`src/rtl/cc_miss_req_scheduler.sv`:
```
// Miss-request scheduler: logs each accepted miss into the miss-address FIFO and issues one
// 8-beat critical-word-first WRAP read per miss, bounding refills in flight and blocking same-index misses.
module cc_miss_req_scheduler #(
  parameter int MAX_OUTSTANDING = 2
) (
  input  logic        clk,
  input  logic        rst,
  input  logic        miss_req_valid_i,
  input  logic [31:0] miss_req_addr_i,
  output logic        miss_req_ready_o,
  input  logic        miss_addr_fifo_full_i,
  output logic        miss_addr_fifo_wren_o,
  output logic [31:0] miss_addr_fifo_wdata_o,
  output logic        mem_arvalid_o,
  input  logic        mem_arready_i,
  output logic [31:0] mem_araddr_o,
  output logic [3:0]  mem_arlen_o,
  output logic [2:0]  mem_arsize_o,
  output logic [1:0]  mem_arburst_o,
  input  logic        fill_done_i,
  output logic        busy_o,
  output logic        err_o
);

  localparam int CW = $clog2(MAX_OUTSTANDING + 1);
  localparam int PW = (MAX_OUTSTANDING > 1) ? $clog2(MAX_OUTSTANDING) : 1;

  typedef enum logic {IDLE, ADDR} state_t;

  state_t                     state;
  logic [CW-1:0]              out_cnt;
  logic [PW-1:0]              wr_ptr;
  logic [PW-1:0]              rd_ptr;
  logic [8:0]                 tbl_idx [MAX_OUTSTANDING];
  logic [MAX_OUTSTANDING-1:0] tbl_vld;
  logic [31:0]                araddr_q;
  logic                       err_q;
  logic                       conflict;
  logic                       accept;
  logic                       retire;

  function automatic logic [PW-1:0] ptr_inc(input logic [PW-1:0] p);
    return (p == PW'(MAX_OUTSTANDING - 1)) ? '0 : p + 1'b1;
  endfunction

  // Compared against the pre-update table, so a slot retiring this cycle still blocks.
  always_comb begin
    conflict = 1'b0;
    for (int i = 0; i < MAX_OUTSTANDING; i++) begin
      if (tbl_vld[i] && (tbl_idx[i] == miss_req_addr_i[14:6])) conflict = 1'b1;
    end
  end

  assign miss_req_ready_o = (state == IDLE) && !miss_addr_fifo_full_i &&
                            (out_cnt < CW'(MAX_OUTSTANDING)) && !conflict;
  assign accept = miss_req_valid_i && miss_req_ready_o;
  // A fill with nothing in flight is an error, not a retirement.
  assign retire = fill_done_i && (out_cnt != '0);

  always_ff @(posedge clk or posedge rst) begin
    if (rst) begin
      state    <= IDLE;
      out_cnt  <= '0;
      wr_ptr   <= '0;
      rd_ptr   <= '0;
      tbl_vld  <= '0;
      araddr_q <= '0;
      err_q    <= 1'b0;
      for (int i = 0; i < MAX_OUTSTANDING; i++) tbl_idx[i] <= '0;
    end else begin
      case (state)
        IDLE: if (accept) begin
          state    <= ADDR;
          araddr_q <= {miss_req_addr_i[31:3], 3'b000};
        end
        ADDR: if (mem_arready_i) state <= IDLE;
        default: state <= IDLE;
      endcase

      // accept needs out_cnt < MAX, so wr_ptr never lands on a slot retiring this cycle.
      if (accept) begin
        tbl_idx[wr_ptr] <= miss_req_addr_i[14:6];
        tbl_vld[wr_ptr] <= 1'b1;
        wr_ptr          <= ptr_inc(wr_ptr);
      end
      if (retire) begin
        tbl_vld[rd_ptr] <= 1'b0;
        rd_ptr          <= ptr_inc(rd_ptr);
      end

      case ({accept, retire})
        2'b10:   out_cnt <= out_cnt + 1'b1;
        2'b01:   out_cnt <= out_cnt - 1'b1;
        default: out_cnt <= out_cnt;
      endcase

      if (fill_done_i && (out_cnt == '0)) err_q <= 1'b1;
    end
  end

  assign miss_addr_fifo_wren_o  = accept;
  assign miss_addr_fifo_wdata_o = miss_req_addr_i;
  assign mem_arvalid_o          = (state == ADDR);
  assign mem_araddr_o           = araddr_q;
  assign mem_arlen_o            = 4'd7;
  assign mem_arsize_o           = 3'b011;
  assign mem_arburst_o          = 2'b10;
  assign busy_o                 = (out_cnt != '0) || (state != IDLE);
  assign err_o                  = err_q;

endmodule

```
`config.mk`:
```
export PLATFORM = asap7
export DESIGN_NAME = cc_miss_req_scheduler
export DESIGN_NICKNAME = d
export VERILOG_FILES = /design/src/rtl/cc_miss_req_scheduler.sv
export SDC_FILE = /design/constraint.sdc
export NUM_CORES = 1
export LEC_CHECK = 0
export BUFFER_PORTS_ARGS = -buffer_cell BUFx3_ASAP7_75t_R
export CAP_MARGIN = 30
export CORE_ASPECT_RATIO = 0.6
export CORE_MARGIN = 1
export CORE_UTILIZATION = 35
export CORNER = WC
export DETAILED_ROUTE_END_ITERATION = 7
export GPL_TIMING_DRIVEN = 0
export HOLD_SLACK_MARGIN = 6.0
export SETUP_SLACK_MARGIN = 30.0
export SYNTH_ARGS = -nofsm -noshare
export SYNTH_HDL_FRONTEND = slang
export SYNTH_SLANG_ARGS = --single-unit
```
`constraint.sdc`:
```
# times in ps, capacitances in fF
create_clock -name clk -period 490 [get_ports clk]
set_input_delay 0 -clock clk [delete_from_list [all_inputs] [get_ports clk]]
set_output_delay 0 -clock clk [all_outputs]
set_load 1 [all_outputs]
```
==> insert_results.sql, run 1 <==
INSERT INTO impl_metrics (metric_group, metric, value, unit) VALUES
('status', 'run_status', 'finished, violations left', ''),
('status', 'failed_checks', 'setup timing', ''),
('clock_network', 'clk_transition_reported_paths', '46', 'ps'),
('final_layout', 'mostFrequentLayoutCells', 'BUFx2 (129), BUFx3 (100), INVx1 (85)', ''),
('sta', 'final-setup-viol-count', '1', ''),
('critical_path', 'worst_r2r_endpoint', 'mem_araddr_o[13]', ''),
('synthesis', 'synthDominantAreaCellType', 'DFFASRHQNx1', ''),
('critical_path', 'critPathKind', 'reg2out', ''),
('sta', 'clock-skew-final', '6.18', 'ps'),
('final_layout', 'fin_nets', '683', ''),
('sta', 'slew_headroom', '0.662', ''),
('synthesis', 'syn-cell-area', '50.9', 'µm²'),
('sta', 'period_share', '1.00', ''),
('floorplan', 'boundaryPins', '116', ''),
('critical_path', 'cp.depth', '9', ''),
('critical_path', 'worst_ep_arrival_time', '491', 'ps'),
('critical_path', 'critical_path.cell_chain', 'XOR2x1 > AND5x1 > AND4x1 > BUFx6f > OR3x1 > BUFx6f > BUFx12f > INVx5 > BUFx6f', ''),
('routing', 'detail_route.first_pass.iterations', '3', ''),
('sta', 'report.final.hold_viol_count', '0', ''),
('synthesis', 'synth-warning-count', '1', ''),
('clock_network', 'htree_num_levels', '2', ''),
('final_layout', 'layout.area.seq', '20.8', 'µm²'),
('place', 'port_buffers', '92', ''),
('final_layout', 'antenna_cells_inserted', '0', ''),
('place', 'routabilityCongestion', '0.533', ''),
('power', 'powerDensity', '7670', 'nW/µm²'),
('global_route', 'gr-usage-all-layers', '0.0755', ''),
('power', 'power', '563', 'µW'),
('min_path', 'min-delay-path-class', 'in2reg', ''),
('routing', 'final_antenna_net_count', '0', ''),
('power', 'ir_drop', '0.00238', 'V'),
('clock_network', 'cts_num_sinks', '55', ''),
('floorplan', 'die-height', '11.3', 'µm'),
('routing', 'wl_per_cell', '1.74', 'µm'),
('sta', 'worst_slack', '-1.37', 'ps'),
('synthesis', 'synth-seq-area-share', '0.410', ''),
('sta', 'timing.final.crit_period', '491', 'ps'),
('critical_path', 'endpoint_kind', 'output port', ''),
('critical_path', 'worst_ep_required_time', '490', 'ps'),
('final_layout', 'post_route_cells_drive_above_1_share', '0.488', ''),
('sta', 'unrepaired_setup_endpoints_after_global_routing', 'yes', ''),
('synthesis', 'yosys.cell_types.count', '31', ''),
('sta', 'final-max-slew-violation-count', '0', ''),
('synthesis', 'synthesis.area_per_instance', '0.131', 'µm²'),
('clock_network', 'cts_tree', 'built', ''),
('critical_path', 'rrSetupSlack', '0.09', 'ps'),
('global_route', 'vias_in_the_first_global_route', '3995', ''),
('final_layout', 'total_area_of_multi_input_combinational_cells', '19.8', 'µm²'),
('floorplan', 'fp.coreArea', '142', 'µm²'),
('floorplan', 'chipWidth', '17.6', 'µm'),
('synthesis', 'ys_seq_elements', '55', ''),
('critical_path', 'critPathMaxFanout', '3', ''),
('critical_path', 'critical-path-slowest-cell', 'DFFASRHQNx1', ''),
('power', 'p_leak', '812', 'nW'),
('final_layout', 'layout.cells.most_common', 'BUFx2', ''),
('final_layout', 'n_fill_cell', '722', ''),
('synthesis', 'yosys-top-cells-area', 'DFFASRHQNx1 (41%), BUFx2 (7.6%), INVx1 (7.4%)', ''),
('critical_path', 'r2r_cells', '10', ''),
('clock_network', 'cts_buffer_depth', '2', ''),
('place', 'place.detailed.hpwl', '888', 'µm'),
('routing', 'detail_route.iter0.violations', '95', ''),
('critical_path', 'worstPathBufferInverterCount', '5', ''),
('routing', 'drt-total-wl', '1.24', 'mm'),
('critical_path', 'critical_path.startpoint', 'tbl_idx[14]', ''),
('routing', 'route.detailed.drc', '0', ''),
('critical_path', 'top_delay_family_on_crit_path', 'simple AND/OR/NAND/NOR gates', ''),
('sta', 'hold_ws', '11.2', 'ps'),
('critical_path', 'worstSetupEndpoint', 'miss_addr_fifo_wren_o', ''),
('sta', 'measured_slew_at_the_worst_slew_check_pin', '108', 'ps'),
('floorplan', 'floorplan.initialDensity', '0.358', ''),
('critical_path', 'crit_path_max_incr_delay', '118', 'ps');
[flip-flops by register name (all words and copies together) (netlist names)]
register / flops
out_cnt: 2
rd_ptr: 1
mem_arvalid_o: 1
tbl_idx: 18
wr_ptr: 1
err_o: 1
tbl_vld: 2
mem_araddr_o: 29
[power by group]
group	leakage, nW	switching (mW)	internal [mW]
clock network	15.8	0.0331	0.0268
logic	651	0.108	0.169
registers	145	0.0445	0.180
[worst min-delay path, delay by kind of cell]
| family | cells | cell delay (ps) |
|---|---|---|
| compound gates | 1 | 13 |
| simple gates | 1 | 41 |
| buf+inv | 3 | 72 |
[Yosys cell counts, drive strengths merged]
| cell | n |
|---|---|
| BUF | 70 |
| INV | 87 |
| OAI22 | 1 |
| AND4 | 36 |
| TIEHI | 1 |
| AND2 | 6 |
| NOR3 | 1 |
| OAI21 | 1 |
| XOR2 | 12 |
| OA31 | 1 |
| AND3 | 3 |
| OR4 | 23 |
| OR3 | 5 |
| XNOR2 | 15 |
| AOI21 | 29 |
| AO21 | 4 |
| AND5 | 1 |
| AO31 | 1 |
| OR2 | 3 |
| NAND2 | 7 |
| TIELO | 1 |
| NOR2 | 5 |
| OA21 | 20 |
| DFFASRHQN | 55 |
[per-stage QoR]
stage               TNS [ps]  instance area, µm²  setup slack (ps)  utilization  cells
finish                 -1.37                73.4             -1.37        0.516    714
CTS                    -4.22                71.9             -4.22        0.505    706
detailed placement         0                64.4              37.3        0.453    615
global route            -111                73.4             -14.9        0.516    714
global placement           0                63.7              40.8        0.448    613
floorplan                  0                53.7              65.9            -    453
[cell families (layout without fill, tap and decap cells)]
group           after synthesis  in the layout  synth area share
buf+inv                     157            350             0.200
simple gates                 90             90             0.174
compound gates               57             57             0.128
flops                        55             55             0.410
xor+xnor                     27             27            0.0874
other cells                   2             67           0.00172
[what timing repair did]
action,4_1_cts,5_1_grt
hold endpoints to repair,108,1
hold buffers,66,1
setup buffers,17,5
gates cloned,0,2
endpoints found under the setup margin,2,54
resized for setup,13,19
pin swaps,9,5
[area by class of cell]
| type | instances | share of cell area |
|---|---|---|
| Buffer | 70 | 0.0914 |
| Sequential cell | 55 | 0.284 |
| Tie cell | 67 | 0.0399 |
| Tap cell | 68 | 0.0270 |
| Timing Repair Buffer | 185 | 0.222 |
| Clock buffer | 8 | 0.0127 |
| Multi-Input combinational cell | 174 | 0.270 |
| Inverter | 87 | 0.0530 |
[routing by layer]
metal  up-vias  routed length (µm)  track usage
M2        2241                 513        0.187
M5           0                  53       0.0177
M4          63                 159       0.0312
M6           0                   0            0
M7           -                   0            0
M1        1631                   -            -
M3         268                 517        0.135
[worst min path at each step]
stage	slack [ps]	cells after the start	startpoint	endpoint
detailed placement	11	2	rst	mem_araddr_o[24]
CTS	6	5	miss_req_addr_i[22]	mem_araddr_o[22]
floorplan	-8	1	mem_arready_i	mem_arvalid_o
finish	11	5	miss_req_addr_i[9]	mem_araddr_o[9]
global placement	15	2	mem_arready_i	mem_arvalid_o
global route	9	4	miss_req_addr_i[10]	tbl_idx[13]
Power figures use the tool's default switching activity.
==> run 2, diff against run 1 <==
--- a/config.mk
+++ b/config.mk
@@ -7,7 +7,6 @@
 export LEC_CHECK = 0
 export BUFFER_PORTS_ARGS = -buffer_cell BUFx3_ASAP7_75t_R
 export CAP_MARGIN = 30
-export CORE_ASPECT_RATIO = 0.6
 export CORE_MARGIN = 1
 export CORE_UTILIZATION = 35
 export CORNER = WC
==> insert_results.sql, run 2 (synthesis gave the netlist of run 1 again) <==
INSERT INTO impl_metrics (metric_group, metric, value, unit) VALUES
('status', 'run_status', 'finished clean', ''),
('routing', 'wl_per_cell', '1.59', 'µm'),
('routing', 'viasPerCell', '5.71', ''),
('sta', 'max_freq', '2.05', 'GHz'),
('sta', 'clock-skew-final', '7.51', 'ps'),
('global_route', 'gr-usage-all-layers', '0.0702', ''),
('global_route', 'globalRoute.totalOverflow', '0', ''),
('sta', 'timing.final.crit_period', '488', 'ps'),
('place', 'place.detailed.hpwl', '831', 'µm'),
('floorplan', 'die_area', '198', 'µm²'),
('sta', 'measured_slew_at_the_worst_slew_check_pin', '111', 'ps'),
('critical_path', 'worst_ep_required_time', '490', 'ps'),
('critical_path', 'worst_ep_arrival_time', '488', 'ps'),
('global_route', 'grt_first_pass_wirelength', '1.80', 'mm'),
('routing', 'detail_route.first_pass.iterations', '4', ''),
('global_route', 'grt_max_degree', '26', ''),
('power', 'power_frac_clock', '0.093', ''),
('floorplan', 'chipWidth', '14.1', 'µm'),
('floorplan', 'boundaryPins', '116', ''),
('sta', 'summed_negative_setup_slack_over_all_endpoints', '0', 'ps'),
('floorplan', 'rows', '44', ''),
('power', 'powerDensity', '7450', 'nW/µm²'),
('routing', 'detail_route.iter0.violations', '56', ''),
('power', 'ir_drop', '0.00171', 'V'),
('sta', 'final-max-slew-violation-count', '0', ''),
('final_layout', 'antenna_cells_inserted', '0', ''),
('routing', 'drt-total-wl', '1.14', 'mm'),
('place', 'routabilityCongestion', '0.524', ''),
('clock_network', 'htree_num_levels', '2', ''),
('clock_network', 'clkLatencyLatePin', '87', 'ps'),
('critical_path', 'critPathKind', 'reg2out', ''),
('clock_network', 'cts_tree', 'built', ''),
('floorplan', 'die-height', '14.1', 'µm'),
('routing', 'via_count', '4098', ''),
('sta', 'report.final.hold_viol_count', '0', ''),
('job', 'count_of_max_cap_constraint_violations', '0', ''),
('final_layout', 'mostFrequentLayoutCells', 'BUFx2 (120), BUFx3 (94), INVx1 (85)', ''),
('power', 'p_leak', '777', 'nW'),
('place', 'numPlacedInstances', '635', ''),
('critical_path', 'r2r_cells', '10', ''),
('final_layout', 'largest_reg_flops', '29', ''),
('clock_network', 'clk_transition_reported_paths', '45', 'ps'),
('final_layout', 'stdcell_count', '718', ''),
('clock_network', 'cts_num_sinks', '55', ''),
('final_layout', 'core_occupancy_in_the_finished_layout', '0.507', ''),
('critical_path', 'startpoint_type', 'flip-flop', ''),
('final_layout', 'post_route_cells_drive_above_1_share', '0.476', ''),
('final_layout', 'layout.cells.most_common', 'BUFx2', ''),
('sta', 'unrepaired_setup_endpoints_after_global_routing', 'yes', ''),
('critical_path', 'critical_path.startpoint', 'tbl_idx[14]', ''),
('min_path', 'min-delay-path-class', 'in2reg', ''),
('floorplan', 'fp.coreArea', '142', 'µm²'),
('critical_path', 'endpoint_kind', 'output port', ''),
('critical_path', 'critPathMaxFanout', '3', ''),
('power', 'power.share.sequential', '0.419', ''),
('critical_path', 'r2r_start', 'tbl_idx[14]', ''),
('power', 'power.combinational.fraction', '0.488', ''),
('critical_path', 'rrSetupSlack', '3', 'ps'),
('clock_network', 'cts_inserted_buffers', '5', ''),
('global_route', 'vias_in_the_first_global_route', '3831', ''),
('clock_network', 'cts.root.buffer_cell', 'BUFx4', ''),
('power', 'switching_share', '0.334', ''),
('critical_path', 'worstSetupEndpoint', 'miss_addr_fifo_wren_o', ''),
('clock_network', 'cts_buffer_depth', '2', ''),
('power', 'power', '538', 'µW'),
('critical_path', 'worst_r2r_endpoint', 'mem_araddr_o[6]', ''),
('sta', 'final-setup-viol-count', '0', ''),
('floorplan', 'floorplan.initialDensity', '0.357', ''),
('power', 'p_switching', '180', 'µW'),
('final_layout', 'fin_nets', '667', ''),
('routing', 'route.detailed.drc', '0', ''),
('place', 'port_buffers', '92', ''),
('sta', 'slew_headroom', '0.652', ''),
('power', 'cell_internal_pwr', '357', 'µW'),
('routing', 'final_antenna_net_count', '0', ''),
('sta', 'period_share', '0.995', ''),
('final_layout', 'synthToLayoutAreaGrowth', '41.9', '%');
run 2: per-layer routing:
| layer | global-route usage | routed length, µm | vias to the layer above |
|---|---|---|---|
| M1 | - | - | 1598 |
| M5 | 0.0279 | 63 | 0 |
| M3 | 0.142 | 553 | 224 |
| M4 | 0.0202 | 106 | 70 |
| M2 | 0.153 | 420 | 2206 |
| M7 | 0 | 0 | - |
| M6 | 0 | 0 | 0 |
run 2: power by group through the flow:
stage	combinational [mW]	clock [mW]	sequential [mW]
2_1_floorplan	0.174	0	0.225
3_3_place_gp	0.239	0	0.230
3_5_place_dp	0.243	0	0.230
4_1_cts	0.259	0.0519	0.226
5_1_grt	0.275	0.0548	0.229
6_report	0.262	0.0500	0.225
run 2: critical path, cell delays in order, from the launching register on:
cell         delay [ps]
DFFASRHQNx1         119
XOR2x1               43
AND5x1               58
AND4x1               48
BUFx6f               27
OR3x1                24
BUFx6f               27
BUFx12f              22
INVx3                 8
BUFx6f               22
run 2: worst min-delay path by stage:
stage	cells after the start	to	start	slack, ps
6_report	5	mem_araddr_o[11]	miss_req_addr_i[11]	7
5_1_grt	5	mem_araddr_o[11]	miss_req_addr_i[11]	7
4_1_cts	5	mem_araddr_o[11]	miss_req_addr_i[11]	6
3_5_place_dp	2	mem_araddr_o[24]	rst	11
3_3_place_gp	2	mem_arvalid_o	mem_arready_i	14
2_1_floorplan	1	mem_arvalid_o	mem_arready_i	-8
run 2: repair_timing:
item | CTS | global route
hold buffers | 63 | 0
endpoints found under the setup margin | 6 | 54
gates resized for setup | 9 | 17
setup buffers | 8 | 2
gates cloned | 0 | 2
pin swaps | 9 | 4
hold endpoints to repair | 109 | 0
run 2: per-stage QoR:
step	hold slack [ps]	cell area [µm²]	setup WS (ps)
after floorplan	-7.85	53.7	65.9
after global placement	14.3	64.3	33.6
after detailed placement	10.9	65.0	33.6
after CTS	6.10	71.3	0.558
after global routing	7.43	72.2	-14.8
final	7.00	72.2	2.43
run 2: cell type report:
class | count | area, µm²
Fill cell | 760 | 70.2
Sequential cell | 55 | 20.8
Multi-Input combinational cell | 174 | 19.8
Timing Repair Buffer | 169 | 14.7
Buffer | 70 | 6.77
Inverter | 87 | 3.86
Tie cell | 67 | 2.93
Tap cell | 88 | 2.57
Clock buffer | 6 | 0.583
Clock inverter | 2 | 0.146
==> run 3, diff against run 2 <==
--- a/config.mk
+++ b/config.mk
@@ -5,6 +5,7 @@
 export SDC_FILE = /design/constraint.sdc
 export NUM_CORES = 1
 export LEC_CHECK = 0
+export ABC_AREA = 1
 export BUFFER_PORTS_ARGS = -buffer_cell BUFx3_ASAP7_75t_R
 export CAP_MARGIN = 30
 export CORE_MARGIN = 1
==> insert_results.sql, run 3 <==
INSERT INTO impl_metrics (metric_group, metric, value, unit) VALUES
('status', 'run_status', 'finished clean', ''),
('synthesis', 'asyncSetResetFlopFracSynth', '1.00', ''),
('sta', 'summed_negative_setup_slack_over_all_endpoints', '0', 'ps'),
('place', 'routabilityCongestion', '0.559', ''),
('global_route', 'vias_in_the_first_global_route', '3589', ''),
('routing', 'route.detailed.drc', '0', ''),
('sta', 'measured_slew_at_the_worst_slew_check_pin', '191', 'ps'),
('global_route', 'gr-usage-all-layers', '0.0688', ''),
('final_layout', 'synthToLayoutAreaGrowth', '50.4', '%'),
('power', 'power', '555', 'µW'),
('floorplan', 'fp.coreArea', '130', 'µm²'),
('final_layout', 'layout.cells.most_common', 'BUFx2', ''),
('clock_network', 'cts.root.buffer_cell', 'BUFx4', ''),
('clock_network', 'htree_num_levels', '2', ''),
('sta', 'unrepaired_setup_endpoints_after_global_routing', 'yes', ''),
('sta', 'report.final.hold_viol_count', '0', ''),
('synthesis', 'post_synth_most_frequent_cells', 'DFFASRHQNx1 (55), INVx1 (54), BUFx2 (48)', ''),
('synthesis', 'synth_top_area_share', '0.452', ''),
('floorplan', 'die-height', '13.5', 'µm'),
('synthesis', 'syn-cell-area', '46.2', 'µm²'),
('synthesis', 'synth_top_flop_cell', 'DFFASRHQNx1', ''),
('synthesis', 'synthesis.area_per_instance', '0.140', 'µm²'),
('global_route', 'grt_use_m2', '0.148', ''),
('synthesis', 'synthDominantAreaCellType', 'DFFASRHQNx1', ''),
('routing', 'viasPerCell', '5.26', ''),
('power', 'powerDensity', '7990', 'nW/µm²'),
('synthesis', 'syn_inst', '331', ''),
('routing', 'final_antenna_net_count', '0', ''),
('clock_network', 'cts_buffer_depth', '2', ''),
('sta', 'worst_slack', '39.0', 'ps'),
('synthesis', 'yosys.cell_types.count', '28', ''),
('sta', 'slew_headroom', '0.404', ''),
('place', 'pre_cts_ws', '38.1', 'ps'),
('sta', 'clock-skew-final', '6.86', 'ps'),
('clock_network', 'cts_num_sinks', '55', ''),
('routing', 'via_count', '3664', ''),
('synthesis', 'synth-seq-area-share', '0.452', ''),
('routing', 'detail_route.first_pass.iterations', '3', ''),
('floorplan', 'rows', '42', ''),
('final_layout', 'layout.area.seq', '20.8', 'µm²'),
('power', 'p_leak', '718', 'nW'),
('final_layout', 'total_area_of_multi_input_combinational_cells', '18.6', 'µm²'),
('floorplan', 'die_area', '182', 'µm²'),
('final_layout', 'largest_reg_flops', '29', ''),
('critical_path', 'critPathKind', 'reg2out', ''),
('global_route', 'gr-max-usage-layer', 'M2', ''),
('critical_path', 'endpoint_kind', 'output port', ''),
('critical_path', 'critPathMaxFanout', '6', ''),
('floorplan', 'floorplan.initialDensity', '0.356', ''),
('routing', 'detail_route.iter0.violations', '39', ''),
('synthesis', 'ys_seq_elements', '55', ''),
('critical_path', 'worst_r2r_endpoint', 'mem_araddr_o[4]', ''),
('critical_path', 'worstSetupEndpoint', 'miss_addr_fifo_wren_o', ''),
('sta', 'final-max-slew-violation-count', '0', ''),
('clock_network', 'clkLatencyLatePin', '87', 'ps'),
('global_route', 'grt_max_degree', '29', ''),
('critical_path', 'critical_path.startpoint', 'tbl_idx[1]', ''),
('final_layout', 'mostFrequentLayoutCells', 'BUFx2 (153), BUFx3 (102), TIEHIx1 (61)', ''),
('critical_path', 'rrSetupSlack', '44', 'ps'),
('sta', 'max_freq', '2.22', 'GHz'),
('sta', 'timing.final.crit_period', '451', 'ps'),
('clock_network', 'cts_tree', 'built', ''),
('synthesis', 'yosys-top-cells-area', 'DFFASRHQNx1 (45%), BUFx2 (7.6%), AO21x1 (7.4%)', ''),
('clock_network', 'cts_inserted_buffers', '5', ''),
('floorplan', 'chipWidth', '13.5', 'µm'),
('final_layout', 'post_route_cells_drive_above_1_share', '0.497', ''),
('global_route', 'globalRoutem3Util', '0.141', ''),
('final_layout', 'n_fill_cell', '670', ''),
('critical_path', 'worst_ep_required_time', '490', 'ps'),
('sta', 'period_share', '0.920', ''),
('clock_network', 'clk_transition_reported_paths', '45', 'ps'),
('critical_path', 'r2r_start', 'tbl_idx[16]', ''),
('job', 'count_of_max_cap_constraint_violations', '0', ''),
('floorplan', 'boundaryPins', '116', ''),
('place', 'place.detailed.hpwl', '716', 'µm'),
('global_route', 'global_route.usage.m4', '0.0265', ''),
('critical_path', 'worst_ep_arrival_time', '451', 'ps'),
('sta', 'final-setup-viol-count', '0', ''),
('synthesis', 'synth-warning-count', '1', ''),
('min_path', 'min-delay-path-class', 'in2reg', ''),
('final_layout', 'fin_nets', '649', ''),
('critical_path', 'r2r_cells', '9', ''),
('synthesis', 'synth.most_common_cell', 'DFFASRHQNx1', ''),
('global_route', 'grt_first_pass_wirelength', '1.65', 'mm'),
('routing', 'drt-total-wl', '1.03', 'mm'),
('routing', 'wl_per_cell', '1.48', 'µm'),
('critical_path', 'startpoint_type', 'flip-flop', ''),
('place', 'port_buffers', '100', ''),
('final_layout', 'antenna_cells_inserted', '0', ''),
('global_route', 'globalRoute.totalOverflow', '0', ''),
('power', 'ir_drop', '0.00262', 'V');
run 3: cell count changes in the layout (fill, tap and decap cells not counted), moves of 25 or more:
cell,delta
AOI21x1,-25
AND4x1,-35
BUFx2,+33
AO21x1,+35
NOR2x1,+34
INVx1,-32
run 3: cells by family (layout without fill, tap and decap cells):
kind of cell,Yosys count,count (layout),share of synthesized area
DFF,55,55,0.452
AOI/OAI and AO/OA,67,67,0.146
xor gates and xnor gates,25,25,0.0871
buffers and inverters,109,324,0.146
and+or+nand+nor,73,74,0.168
other,2,67,0.00189
run 3: worst max-delay path: stages, from the launching register on:
cell         delay (ps)
DFFASRHQNx1         106
XOR2x2               63
NAND2x1              17
NOR2x1               18
NAND2x1              17
OAI21x1              37
NOR3x2               40
BUFx6f               37
BUFx3                28
run 3: cell type report:
| type | count | area share |
|---|---|---|
| buffer | 54 | 0.0630 |
| clock buffer | 7 | 0.0124 |
| clock inverter | 1 | 0.00126 |
| inverter | 55 | 0.0353 |
| multi-input combinational | 166 | 0.268 |
| sequential | 55 | 0.300 |
| tap | 84 | 0.0353 |
| tie | 67 | 0.0422 |
| timing repair buffer | 207 | 0.243 |
run 3: metrics by stage:
step,util,std cells,cell area [µm²],hold slack [ps]
final,0.535,696,69.5,7.25
after global routing,0.535,696,69.5,6.14
after CTS,0.533,692,69.2,6.12
after detailed placement,0.467,581,60.6,14.8
after global placement,0.464,580,60.2,14.4
after floorplan,-,396,49.0,-7.48
run 3: how the worst min path moves through the flow:
stage                                    from             to  slack (ps)  cells past startpoint
after detailed placement        mem_arready_i  mem_arvalid_o          15                      2
final                      miss_req_addr_i[9]     tbl_idx[3]           7                      5
after floorplan                 mem_arready_i  mem_arvalid_o          -7                      1
after global routing       miss_req_addr_i[9]     tbl_idx[3]           6                      5
after CTS                 miss_req_addr_i[12]     tbl_idx[6]           6                      5
after global placement          mem_arready_i  mem_arvalid_o          14                      2
run 3: power by group:
group	leakage, nW	internal [mW]	switching, mW
logic	572	0.159	0.127
clock network	16.3	0.0261	0.0321
registers	129	0.176	0.0348
run 3: metal layers:
layer  share of wire  vias up  routed length [µm]
M2              0.38     1959                 391
M1                 -     1452                   -
M6                 0        0                   0
M5             0.040        0                  41
M7                 0        -                   0
M4             0.099       51                 102
M3              0.48      202                 492
run 3: repair_timing:
action,4_1_cts,5_1_grt
endpoints found under the setup margin,1,19
hold endpoints to repair,80,0
pin swaps,1,5
cloned,0,1
gates resized for setup,2,0
setup buffers,3,3
hold buffers,100,0
